$ cat src/rtl/intr_ctrl.sv
// intr_ctrl: prioritised interrupt controller for NUM_SRC sources.
// Sources are latched into PEND, gated by MASK and the global enable,
// and the lowest-index active source wins.  The winner is presented to
// the CPU through the intr/int_ack pair, and the serviced vector is
// readable through the memory-mapped VEC register.
// Build option: define INTC_EDGE_EN for edge-detected sticky pending bits.
// Without it, the controller runs in level mode and PEND follows src_irq.
//
// CPU handshake: intr is a registered request.  Once raised, it is held
// until int_ack is seen high.  The vector is captured on that same cycle,
// and intr drops on the next edge.  The controller then waits for int_ack
// to fall before it can raise another request.  An int_ack that does not
// answer an outstanding intr is ignored.
module intr_ctrl #(
  parameter int NUM_SRC = 8,
  parameter int DW      = 32
) (
  input  logic               sys_clk,
  input  logic               sys_rst,
  input  logic [NUM_SRC-1:0] src_irq,
  input  logic               io_cs,
  input  logic               io_wr,
  input  logic               io_rd,
  input  logic [1:0]         io_addr,
  input  logic [DW-1:0]      io_din,
  output logic [DW-1:0]      io_dout,
  output logic               intr,
  input  logic               int_ack,
  output logic               ie,
  output logic [1:0]         dbg_state
);

  localparam int VEC_W = $clog2(NUM_SRC + 1);
  localparam logic [VEC_W-1:0] VEC_NONE = VEC_W'(NUM_SRC);

  localparam logic [1:0] A_PEND = 2'd0;
  localparam logic [1:0] A_MASK = 2'd1;
  localparam logic [1:0] A_VEC  = 2'd2;
  localparam logic [1:0] A_CTRL = 2'd3;

  typedef enum logic [1:0] {
    S_IDLE = 2'd0,
    S_REQ  = 2'd1,
    S_WAIT = 2'd2
  } state_t;

  state_t             state;
  logic [NUM_SRC-1:0] mask;
  logic [NUM_SRC-1:0] pend;
  logic [VEC_W-1:0]   vec_q;
  logic [NUM_SRC-1:0] act;
  logic [NUM_SRC-1:0] win_oh;
  logic [VEC_W-1:0]   winner;
  logic               wr_en;
  logic               rd_en;
  logic               ack_take;
  logic [DW-1:0]      pend_word;
  logic [DW-1:0]      mask_word;
  logic [DW-1:0]      vec_word;
  logic               unused_din;

  assign wr_en     = io_cs & io_wr;
  assign rd_en     = io_cs & io_rd;
  assign ack_take  = (state == S_REQ) & int_ack;
  assign dbg_state = state;
  // Only the low NUM_SRC bits of a write carry meaning.
  assign unused_din = ^io_din;

`ifdef INTC_EDGE_EN
  logic [NUM_SRC-1:0] src_q;
  logic [NUM_SRC-1:0] pend_q;
  logic [NUM_SRC-1:0] w1c;
  logic [NUM_SRC-1:0] ack_clr;

  assign w1c     = (wr_en && io_addr == A_PEND) ? io_din[NUM_SRC-1:0] : '0;
  assign ack_clr = ack_take ? win_oh : '0;
  assign pend    = pend_q;

  // Sticky pending bits.  A new rising edge overrides any clear in the same cycle.
  always_ff @(posedge sys_clk or negedge sys_rst) begin
    if (!sys_rst) begin
      src_q  <= '0;
      pend_q <= '0;
    end else begin
      src_q  <= src_irq;
      pend_q <= (pend_q & ~w1c & ~ack_clr) | (src_irq & ~src_q);
    end
  end
`else
  // Level mode: sources are expected to hold their request until serviced.
  assign pend = src_irq;
`endif

  assign act = pend & mask;

  // Fixed priority: the lowest active index wins, and an empty set gives the spurious vector.
  always_comb begin
    winner = VEC_NONE;
    win_oh = '0;
    for (int i = NUM_SRC - 1; i >= 0; i--) begin
      if (act[i]) begin
        winner    = VEC_W'(i);
        win_oh    = '0;
        win_oh[i] = 1'b1;
      end
    end
  end

  // Zero-extended register views for the read mux.
  always_comb begin
    pend_word                = '0;
    pend_word[NUM_SRC-1:0]   = pend;
    mask_word                = '0;
    mask_word[NUM_SRC-1:0]   = mask;
    vec_word                 = '0;
    vec_word[VEC_W-1:0]      = vec_q;
  end

  // MASK and CTRL write-side registers.
  always_ff @(posedge sys_clk or negedge sys_rst) begin
    if (!sys_rst) begin
      mask <= '0;
      ie   <= 1'b0;
    end else if (wr_en) begin
      if (io_addr == A_MASK) mask <= io_din[NUM_SRC-1:0];
      if (io_addr == A_CTRL) ie   <= io_din[0];
    end
  end

  // Registered read data.  It holds the requested word for one cycle and is zero otherwise.
  always_ff @(posedge sys_clk or negedge sys_rst) begin
    if (!sys_rst) begin
      io_dout <= '0;
    end else if (rd_en) begin
      case (io_addr)
        A_PEND:  io_dout <= pend_word;
        A_MASK:  io_dout <= mask_word;
        A_VEC:   io_dout <= vec_word;
        A_CTRL:  io_dout <= {{(DW-1){1'b0}}, ie};
        default: io_dout <= '0;
      endcase
    end else begin
      io_dout <= '0;
    end
  end

  // Request/acknowledge FSM.  The vector is chosen at acknowledge time, not at request time.
  always_ff @(posedge sys_clk or negedge sys_rst) begin
    if (!sys_rst) begin
      state <= S_IDLE;
      intr  <= 1'b0;
      vec_q <= VEC_NONE;
    end else begin
      case (state)
        S_IDLE: begin
          if (ie && |act) begin
            state <= S_REQ;
            intr  <= 1'b1;
          end
        end
        S_REQ: begin
          if (int_ack) begin
            vec_q <= winner;
            intr  <= 1'b0;
            state <= S_WAIT;
          end
        end
        S_WAIT: begin
          if (!int_ack) state <= S_IDLE;
        end
        default: begin
          state <= S_IDLE;
          intr  <= 1'b0;
        end
      endcase
    end
  end

endmodule

$ cat config.mk
export PLATFORM = asap7
export DESIGN_NAME = intr_ctrl
export DESIGN_NICKNAME = d
export VERILOG_FILES = /design/src/rtl/intr_ctrl.sv
export SDC_FILE = /design/constraint.sdc
export NUM_CORES = 1
export LEC_CHECK = 0
export ABC_AREA = 1
export BUFFER_PORTS_ARGS = -buffer_cell BUFx2_ASAP7_75t_R
export CAP_MARGIN = 20
export CORE_ASPECT_RATIO = 0.8
export CORE_MARGIN = 1.5
export CORE_UTILIZATION = 50
export CORNER = TC
export CTS_CLUSTER_DIAMETER = 15
export CTS_CLUSTER_SIZE = 40
export DETAILED_ROUTE_END_ITERATION = 6
export PLACE_DENSITY = 0.95
export SYNTH_ARGS = -nofsm -noshare
export SYNTH_HDL_FRONTEND = slang
export SYNTH_SLANG_ARGS = --single-unit
$ cat constraint.sdc
# times in ps, capacitances in fF
create_clock -name sys_clk -period 410 [get_ports sys_clk]
set_clock_uncertainty 20 [all_clocks]
set_input_delay 20.5 -clock sys_clk [delete_from_list [all_inputs] [get_ports sys_clk]]
set_output_delay 20.5 -clock sys_clk [all_outputs]
set_load 5 [all_outputs]
==> flow_summary.ini, run 1 <==
[worst_setup_path]
cp_max_fo = 2
end_kind = flip-flop
cp.arrival_ps = 263
r2r-start = mask[4]$_DFFE_PN0P_
r2r_cells = 8
r2r-end = dbg_state[0]$_DFFE_PN0P_
crit_chain = INVx1 > AND2x2 > NOR2x1 > INVx1 > NOR2x1 > NAND2x1 > INVx1 > OAI21x1
worstSetupPathType = reg2reg
regToRegSetupSlack_ps = 156
max_stage_delay_ps = 72
path_common_cell = INVx1
critPathLaunchType = flip-flop
slowest_stage = DFFASRHQNx1
required_ps = 419

[clock_tree]
ctsResizeCount = 0
clkTransAtPathRegs_ps = 38
cts.sinks = 24
cts_made_buffers = 3
ctsLongestPathBuffers = 2
insertion_delay_ps = 48
cts-root-buf = BUFx2
htreeDepth = 1
cts_tree = done

[hold_path]
hp-class = in2reg
hold_depth = 4
min_to = io_dout[6]$_DFF_PN0_
hold_start = io_rd

[sta]
setup_viol = 0
tightest_slew_ps = 103
hold_viol = 0
fin_crit_sh_pct = 61.9
drv_slew = 0
rsz0062_at_grt = false
holdWs_ps = 1.92
setup_tns_ps = 0
fmax_mhz = 3940
period_needed_ps = 254
maxSlewHeadroom_pct = 67.7

[global_route]
grt-ovfl-total = 0
grt_max_degree = 25
grt_pass1_wl_um = 736
grt_pass1_vias = 1611
grt_use_total_pct = 6.42

[logic_synthesis]
yosysTopAreaCell = DFFASRHQNx1
synth_cells = 163
yosysWarnings = 1
synth_area_sq_um = 20.8
synth.area.top_cells = DFFASRHQNx1 44%, BUFx2 8.4%, NOR2x1 8.4%
ys_types = 26
yosysTopAreaCellShare_pct = 43.7
ys_ff_latch = 24
avgSynthCellArea_sq_um = 0.128
synth_seq_area_share_pct = 43.7

[finish]
fin_util_pct = 74.7
num_antenna_cells = 0
design_area_sq_um = 29.0
drive_gt1_share_pct = 40.3
syn_to_final_growth_pct = 39.1
nets = 328

[die]
dieArea_sq_um = 89.6
die_h_um = 8.77
die_w_um = 10.2
initial_core_util_pct = 53.7
pin_count = 84
rows = 20
core_sq_um = 38.8

[routing]
drt_iter0_drc = 9
ant_nets = 0
routedWlPerCell_um = 1.39
wl_um = 443
drc_errors = 0
firstDrtPassIters = 2
vias = 1646
vias_per_cell = 5.18

[status]
status = finished clean

[place]
place_congestion = 0.479
portBuffers = 35
post_dp_cell_area_sq_um = 24.7
dpl.hpwl_um = 329

[pwr]
powerDensity_nw_per_um2 = 7940
p_switching_uw = 96.6
switching_share_pct = 42.0
totalPowerFinal_uw = 230
intPower_uw = 133
p_seq_share_pct = 39.5
p_leak_nw = 18.4
p_clk_share_pct = 11.6
vdd_drop_max_mv = 2.16
power_frac_comb_pct = 48.9

[flow_run]
cap_violations = 0
-- power by group through the flow --
stage | Sequential (mW) | Combinational, mW | Clock [mW]
6_report | 0.0909 | 0.112 | 0.0268
2_1_floorplan | 0.0910 | 0.0859 | 0
3_5_place_dp | 0.0927 | 0.100 | 0
3_3_place_gp | 0.0923 | 0.0989 | 0
4_1_cts | 0.0908 | 0.111 | 0.0272
5_1_grt | 0.0920 | 0.118 | 0.0291
-- area by class of cell --
| type | count | area (sq um) |
|---|---|---|
| clock buffers | 3 | 0.219 |
| fillers | 220 | 9.83 |
| inverters | 28 | 1.36 |
| multi-input cells | 84 | 8.38 |
| flip-flops and latches | 24 | 9.10 |
| well taps | 40 | 1.17 |
| tie cells | 48 | 2.10 |
| repair buffers | 91 | 6.63 |
-- critical path, delay by kind of cell (launching register included) --
family,cells,cell delay (ps)
AND/OR/NAND/NOR,4,77
flip-flops,1,72
buffers and inverters,3,49
AO/OA/AOI/OAI,1,15
-- cells in the mapped netlist --
cell and count:
AND2x2 2, AND3x1 4, AND3x2 1, AO21x1 12
AO21x2 2, AO22x1 4, AOI21x1 7, AOI22x1 1
BUFx2 24, BUFx6f 1, DFFASRHQNx1 24, INVx1 24
INVx2 1, INVx3 1, INVx4 2, NAND2x1 12
NAND2x2 1, NOR2x1 20, NOR2x2 2, OA21x2 2
OA22x2 3, OAI21x1 6, OR2x2 1, OR3x1 4
TIEHIx1 1, TIELOx1 1
-- layer usage --
metal  vias up  part of all wire (%)  wire, um  GRT usage [%]
M7           -                     0         0              0
M3         123                    47       207           12.3
M5           0                    10        45           4.45
M1         670                     -         -              -
M4          37                    13        56           2.33
M6           0                     0         0              0
M2         816                    30       133           12.6
-- kinds of logic (layout without fill, tap and decap cells) --
| family | Yosys count | in the layout | synth area share (%) |
|---|---|---|---|
| DFF | 24 | 24 | 43.7 |
| and+or+nand+nor | 47 | 47 | 20.7 |
| AOI/OAI and AO/OA | 37 | 37 | 19.6 |
| other | 2 | 48 | 0.420 |
| buffers and inverters | 53 | 122 | 15.6 |
-- placed cells by master, fill, tap and decap left out --
cell / synthesis / layout
OR3x1: 4 / 4
AND2x2: 2 / 2
BUFx2: 24 / 94
TIEHIx1: 1 / 24
AOI22x1: 1 / 1
NAND2x1: 12 / 12
OA21x2: 2 / 2
OA22x2: 3 / 3
INVx4: 2 / 2
AND3x2: 1 / 1
NOR2x1: 20 / 20
AO22x1: 4 / 4
AO21x2: 2 / 2
TIELOx1: 1 / 24
AOI21x1: 7 / 7
AND3x1: 4 / 4
OAI21x1: 6 / 6
INVx3: 1 / 1
INVx2: 1 / 1
AO21x1: 12 / 12
NAND2x2: 1 / 1
NOR2x2: 2 / 2
OR2x2: 1 / 1
INVx1: 24 / 24
DFFASRHQNx1: 24 / 24
-- what timing repair did --
item | 4_1_cts | 5_1_grt
hold endpoints to repair | 46 | 4
setup buffers | 0 | 0
hold buffers | 52 | 4
-- through the flow --
stage | std cells | setup slack, ps
final | 318 | 156
after detailed placement | 259 | 163
after floorplan | 209 | 180
after global routing | 318 | 149
after CTS | 314 | 159
after global placement | 259 | 165
-- sequential cells by signal (all words and copies together) (netlist names) --
name / count
io_dout: 8
mask: 8
intr: 1
vec_q: 4
dbg_state: 2
ie: 1
-- worst max-delay path by stage --
stage / slack, ps / cells past startpoint / start / endpoint
after floorplan: 180 / 8 / mask[4]$_DFFE_PN0P_ / dbg_state[0]$_DFFE_PN0P_
after global placement: 165 / 8 / mask[4]$_DFFE_PN0P_ / intr$_DFFE_PN0P_
after detailed placement: 163 / 8 / mask[4]$_DFFE_PN0P_ / dbg_state[0]$_DFFE_PN0P_
after CTS: 159 / 8 / mask[4]$_DFFE_PN0P_ / dbg_state[0]$_DFFE_PN0P_
after global routing: 149 / 8 / mask[4]$_DFFE_PN0P_ / dbg_state[0]$_DFFE_PN0P_
final: 156 / 8 / mask[4]$_DFFE_PN0P_ / dbg_state[0]$_DFFE_PN0P_
(Power assumes the default switching activity.)
==> run 2: changes to the inputs <==
CORE_UTILIZATION = 42   (was 50)
PLACE_DENSITY = 0.87   (was 0.95)
clock period = 225 ps   (was 410 ps; I/O delays follow)
==> run 2 against run 1 <==
Compared with the run above: total power grew 110%; flip-flop and latch count is the same; cell count grew 11%; the flow now finishes with violations (setup timing); via count grew 12%; utilization shrank 5.9 points; sequential share of layout area shrank 3.0 points; design area grew 10%.
==> flow_summary.ini, run 2 (synthesis results as in run 1) <==
[routing]
wl_um = 478
firstDrtPassIters = 3
drc_errors = 0
vias = 1837
ant_nets = 0
routedWlPerCell_um = 1.35
vias_per_cell = 5.19
drt_iter0_drc = 21

[die]
dieArea_sq_um = 101
rows = 22
die_h_um = 9.30
die_w_um = 10.9
initial_core_util_pct = 44.8
pin_count = 84
core_sq_um = 46.5

[flow_run]
cap_violations = 0

[status]
status = finished, violations left
violations = setup timing

[sta]
maxSlewHeadroom_pct = 67.7
tightest_slew_ps = 103
period_needed_ps = 234
setup_viol = 3
hold_viol = 0
holdWs_ps = 2.89
fmax_mhz = 4270
setup_tns_ps = -23.5
fin_crit_sh_pct = 104
drv_slew = 0
rsz0062_at_grt = true
setup_ws_ps = -8.94

[finish]
mostFrequentLayoutCell = BUFx2
num_antenna_cells = 0
drive_gt1_share_pct = 47.1
layout_common_cells = 104 x BUFx2, 24 x TIELOx1, 24 x DFFASRHQNx1, 24 x TIEHIx1, 22 x INVx1
nets = 359
syn_to_final_growth_pct = 53.6
largestRegisters = io_dout: 8 flops, mask: 8 flops, vec_q: 4 flops
nFillCells = 241
final_cell_count_no_fill = 354

[clock_tree]
clkTransAtPathRegs_ps = 40
cts.sinks = 24
cts_made_buffers = 3
insertion_delay_ps = 50
cts-root-buf = BUFx2
ctsLongestPathBuffers = 2
htreeDepth = 1
cts_tree = done

[worst_setup_path]
cp_max_fo = 2
required_ps = 241
path_buf_inv = 3
max_stage_delay_ps = 70
crit_chain = INVx1 > AND2x2 > NOR2x1 > INVx1 > NOR2x1 > NAND2x1 > INVx2 > OAI21x1
worstSetupPathType = reg2reg
slowest_stage = DFFASRHQNx1
cp_top_family = simple AND/OR/NAND/NOR gates
critPathLaunchType = flip-flop
end_kind = flip-flop
cp.arrival_ps = 250

[place]
placed_cells = 278
portBuffers = 35
dpl.hpwl_um = 355
place_congestion = 0.490

[pwr]
powerDensity_nw_per_um2 = 15200
p_leak_nw = 22.3
vdd_drop_max_mv = 4.80

[global_route]
grt_max_degree = 25
grt_use_total_pct = 5.80
grt_pass1_wl_um = 787
grt_pass1_vias = 1747
grt-ovfl-total = 0

[hold_path]
hp-class = in2reg
[run 2: worst paths after layout]
path                                startpoint                       end  slack [ps]  cells past startpoint
max                        mask[4]$_DFFE_PN0P_  dbg_state[0]$_DFFE_PN0P_          -9                      8
min                                 src_irq[2]      vec_q[0]$_DFFE_PN0P_           3                      6
max reg2reg                mask[4]$_DFFE_PN0P_  dbg_state[0]$_DFFE_PN0P_          -9                      8
min reg2reg                   intr$_DFFE_PN0P_          intr$_DFFE_PN0P_          49                      3
max in group asynchronous              sys_rst      vec_q[3]$_DFFE_PN1P_         118                      5
min in group asynchronous              sys_rst  dbg_state[0]$_DFFE_PN0P_          12                      5
[run 2: through the flow]
stage,util [%],area [sq um],worst slack (ps),total power [mW]
after floorplan,-,22.9,-2.02,0.324
after global placement,56.3,26.2,-8.42,0.375
after detailed placement,56.3,26.2,-11.8,0.379
after CTS,68.2,31.7,-4.81,0.474
after global routing,68.7,32.0,-15.1,0.501
final,68.7,32.0,-8.94,0.485
[run 2: per-layer routing]
metal | routed length [um] | vias up | track usage, %
M6 | 0 | 0 | 0
M2 | 170 | 940 | 12.1
M5 | 33 | 0 | 2.34
M7 | 0 | - | 0
M1 | - | 733 | -
M3 | 223 | 128 | 11.2
M4 | 51 | 36 | 2.79
[run 2: what timing repair did]
action / 4_1_cts / 5_1_grt
pin swaps: 1 / 1
hold endpoints to repair: 48 / 0
setup buffers: 2 / 3
endpoints found under the setup margin: 2 / 6
hold buffers: 68 / 0
resized for setup: 1 / 3
[run 2: final cells by class]
type / instances / area, sq um / area share [%]
clock buffers: 4 / 0.394 / 1.23
inverters: 28 / 1.39 / 4.33
multi-input cells: 84 / 8.49 / 26.5
flip-flops and latches: 24 / 9.10 / 28.5
well taps: 44 / 1.28 / 4.01
tie cells: 48 / 2.10 / 6.57
repair buffers: 122 / 9.23 / 28.9
[run 2: worst reg2reg max path: cells and delay by family (launching register included)]
kind            cells  stage delay, ps
compound gates      1              14
simple gates        4              74
buf+inv             3              43
flops               1              70
[run 2: report_power, final]
group / internal, mW / leakage (nW) / switching (mW)
Clock: 0.0287 / 0.443 / 0.0370
Sequential: 0.142 / 3.94 / 0.0204
Combinational: 0.124 / 17.9 / 0.134
Total: 0.294 / 22.3 / 0.191
==> run 3: changes to the inputs <==
HOLD_SLACK_MARGIN = 2.0   (was not set)
RECOVER_POWER = 100   (was not set)
==> run 3 against run 2 <==
Compared with the run above: the run still ends with setup timing unresolved; flip-flop and latch count is the same; fmax is 0.38% higher; via count shrank 1.0%; sequential power hardly changed; total power down 0.33%; combinational power about the same; critical endpoint unchanged; largest power group unchanged.
==> flow_summary.ini, run 3 (synthesis results as in run 1) <==
[routing]
drt_iter0_drc = 12
wl_um = 480
vias_per_cell = 5.12
drc_errors = 0
ant_nets = 0
m3_length_um = 227
routedWlPerCell_um = 1.35
wl_m2_um = 167
vias = 1818
wl_m4_um = 53
firstDrtPassIters = 3

[place]
place_worst_setup_slack_ps = -11.8
portBuffers = 35
post_dp_cell_area_sq_um = 26.2
place_congestion = 0.490
placed_cells = 278
dpl.hpwl_um = 355

[die]
die_h_um = 9.30
die_w_um = 10.9
core_sq_um = 46.5
rows = 22
pin_count = 84
dieArea_sq_um = 101
initial_core_util_pct = 44.8

[worst_setup_path]
r2r_cells = 8
regToRegSetupSlack_ps = -8
r2r-end = dbg_state[0]$_DFFE_PN0P_
cp.arrival_ps = 249
critPathLaunchType = flip-flop
required_ps = 241
r2r-start = mask[4]$_DFFE_PN0P_
cp_max_fo = 2
worstSetupPathType = reg2reg
end_kind = flip-flop

[global_route]
grt_max_degree = 25
grt_use_total_pct = 5.80
grt_pass1_vias = 1747
grt-ovfl-total = 0
grt_pass1_wl_um = 787

[clock_tree]
insertion_delay_ps = 50
cts_made_buffers = 3
cts-root-buf = BUFx2
cts_tree = done
htreeDepth = 1
clkTransAtPathRegs_ps = 40
ctsLongestPathBuffers = 2
cts.sinks = 24

[sta]
tightest_slew_ps = 102
holdWs_ps = 3.07
setup_ws_ps = -8.05
drv_slew = 0
setup_viol = 3
fin_crit_sh_pct = 104
setup_tns_ps = -20.8
period_needed_ps = 233
rsz0062_at_grt = true
hold_viol = 0
fmax_mhz = 4290
maxSlewHeadroom_pct = 68.0

[hold_path]
hp-class = in2reg
min_to = vec_q[0]$_DFFE_PN0P_
hold_depth = 6
hold_start = src_irq[2]

[finish]
mostFrequentLayoutCell = BUFx2
final_cell_count_no_fill = 355
largestRegisters = io_dout: 8 flops, mask: 8 flops, vec_q: 4 flops
syn_to_final_growth_pct = 53.6
drive_gt1_share_pct = 47.3
num_antenna_cells = 0
nets = 360
layout_common_cells = 110 x BUFx2, 24 x TIELOx1, 24 x DFFASRHQNx1, 24 x TIEHIx1, 22 x INVx1
design_area_sq_um = 32.0

[pwr]
powerDensity_nw_per_um2 = 15100
p_leak_nw = 22.2
vdd_drop_max_mv = 4.81

[status]
status = finished, violations left
violations = setup timing

[flow_run]
cap_violations = 0
==> run 3: worst max path at each step <==
| stage | depth (start not counted) | end | from | slack [ps] |
|---|---|---|---|---|
| after floorplan | 8 | dbg_state[0]$_DFFE_PN0P_ | mask[4]$_DFFE_PN0P_ | -2 |
| after global placement | 8 | intr$_DFFE_PN0P_ | mask[4]$_DFFE_PN0P_ | -8 |
| after detailed placement | 8 | dbg_state[0]$_DFFE_PN0P_ | mask[4]$_DFFE_PN0P_ | -12 |
| after CTS | 8 | dbg_state[0]$_DFFE_PN0P_ | mask[4]$_DFFE_PN0P_ | -5 |
| after global routing | 8 | intr$_DFFE_PN0P_ | mask[4]$_DFFE_PN0P_ | -14 |
| final | 8 | dbg_state[0]$_DFFE_PN0P_ | mask[4]$_DFFE_PN0P_ | -8 |
==> run 3: cell type report <==
cell class | count | area [sq um]
flip-flops and latches | 24 | 9.10
well taps | 44 | 1.28
tie cells | 48 | 2.10
clock buffers | 4 | 0.394
repair buffers | 123 | 9.23
multi-input cells | 84 | 8.49
fillers | 239 | 14.5
inverters | 28 | 1.39
==> run 3: metrics by stage <==
stage	util (%)	total power, mW
3_3_place_gp	56.3	0.375
3_5_place_dp	56.3	0.379
6_report	68.7	0.484
2_1_floorplan	-	0.324
5_1_grt	68.7	0.499
4_1_cts	68.2	0.474
==> run 3: worst max-delay path, stage by stage, from the launching register on <==
cell and delay (ps):
DFFASRHQNx1 69, INVx1 16, AND2x2 24, NOR2x1 13
INVx1 13, NOR2x1 16, NAND2x1 21, INVx2 13
OAI21x1 14
==> run 3: what timing repair did <==
item / 4_1_cts / 5_1_grt
hold buffers: 68 / 1
hold endpoints to repair: 48 / 1
endpoints found under the setup margin: 2 / 6
resized for setup: 1 / 3
pin swaps: 1 / 1
setup buffers: 2 / 3
==> run 3: layer usage <==
metal / up-vias / share of wire (%) / track usage, %
M7: - / 0 / 0
M6: 0 / 0 / 0
M5: 0 / 6.5 / 2.34
M4: 36 / 11 / 2.79
M3: 120 / 47 / 11.2
M2: 927 / 35 / 12.1
M1: 735 / - / -
==> run 3: report_power, final <==
| part | switching (mW) | leakage, nW | internal [mW] |
|---|---|---|---|
| sequential | 0.0202 | 3.94 | 0.142 |
| clock | 0.0370 | 0.443 | 0.0287 |
| combinational | 0.134 | 17.8 | 0.122 |
| total | 0.191 | 22.2 | 0.292 |
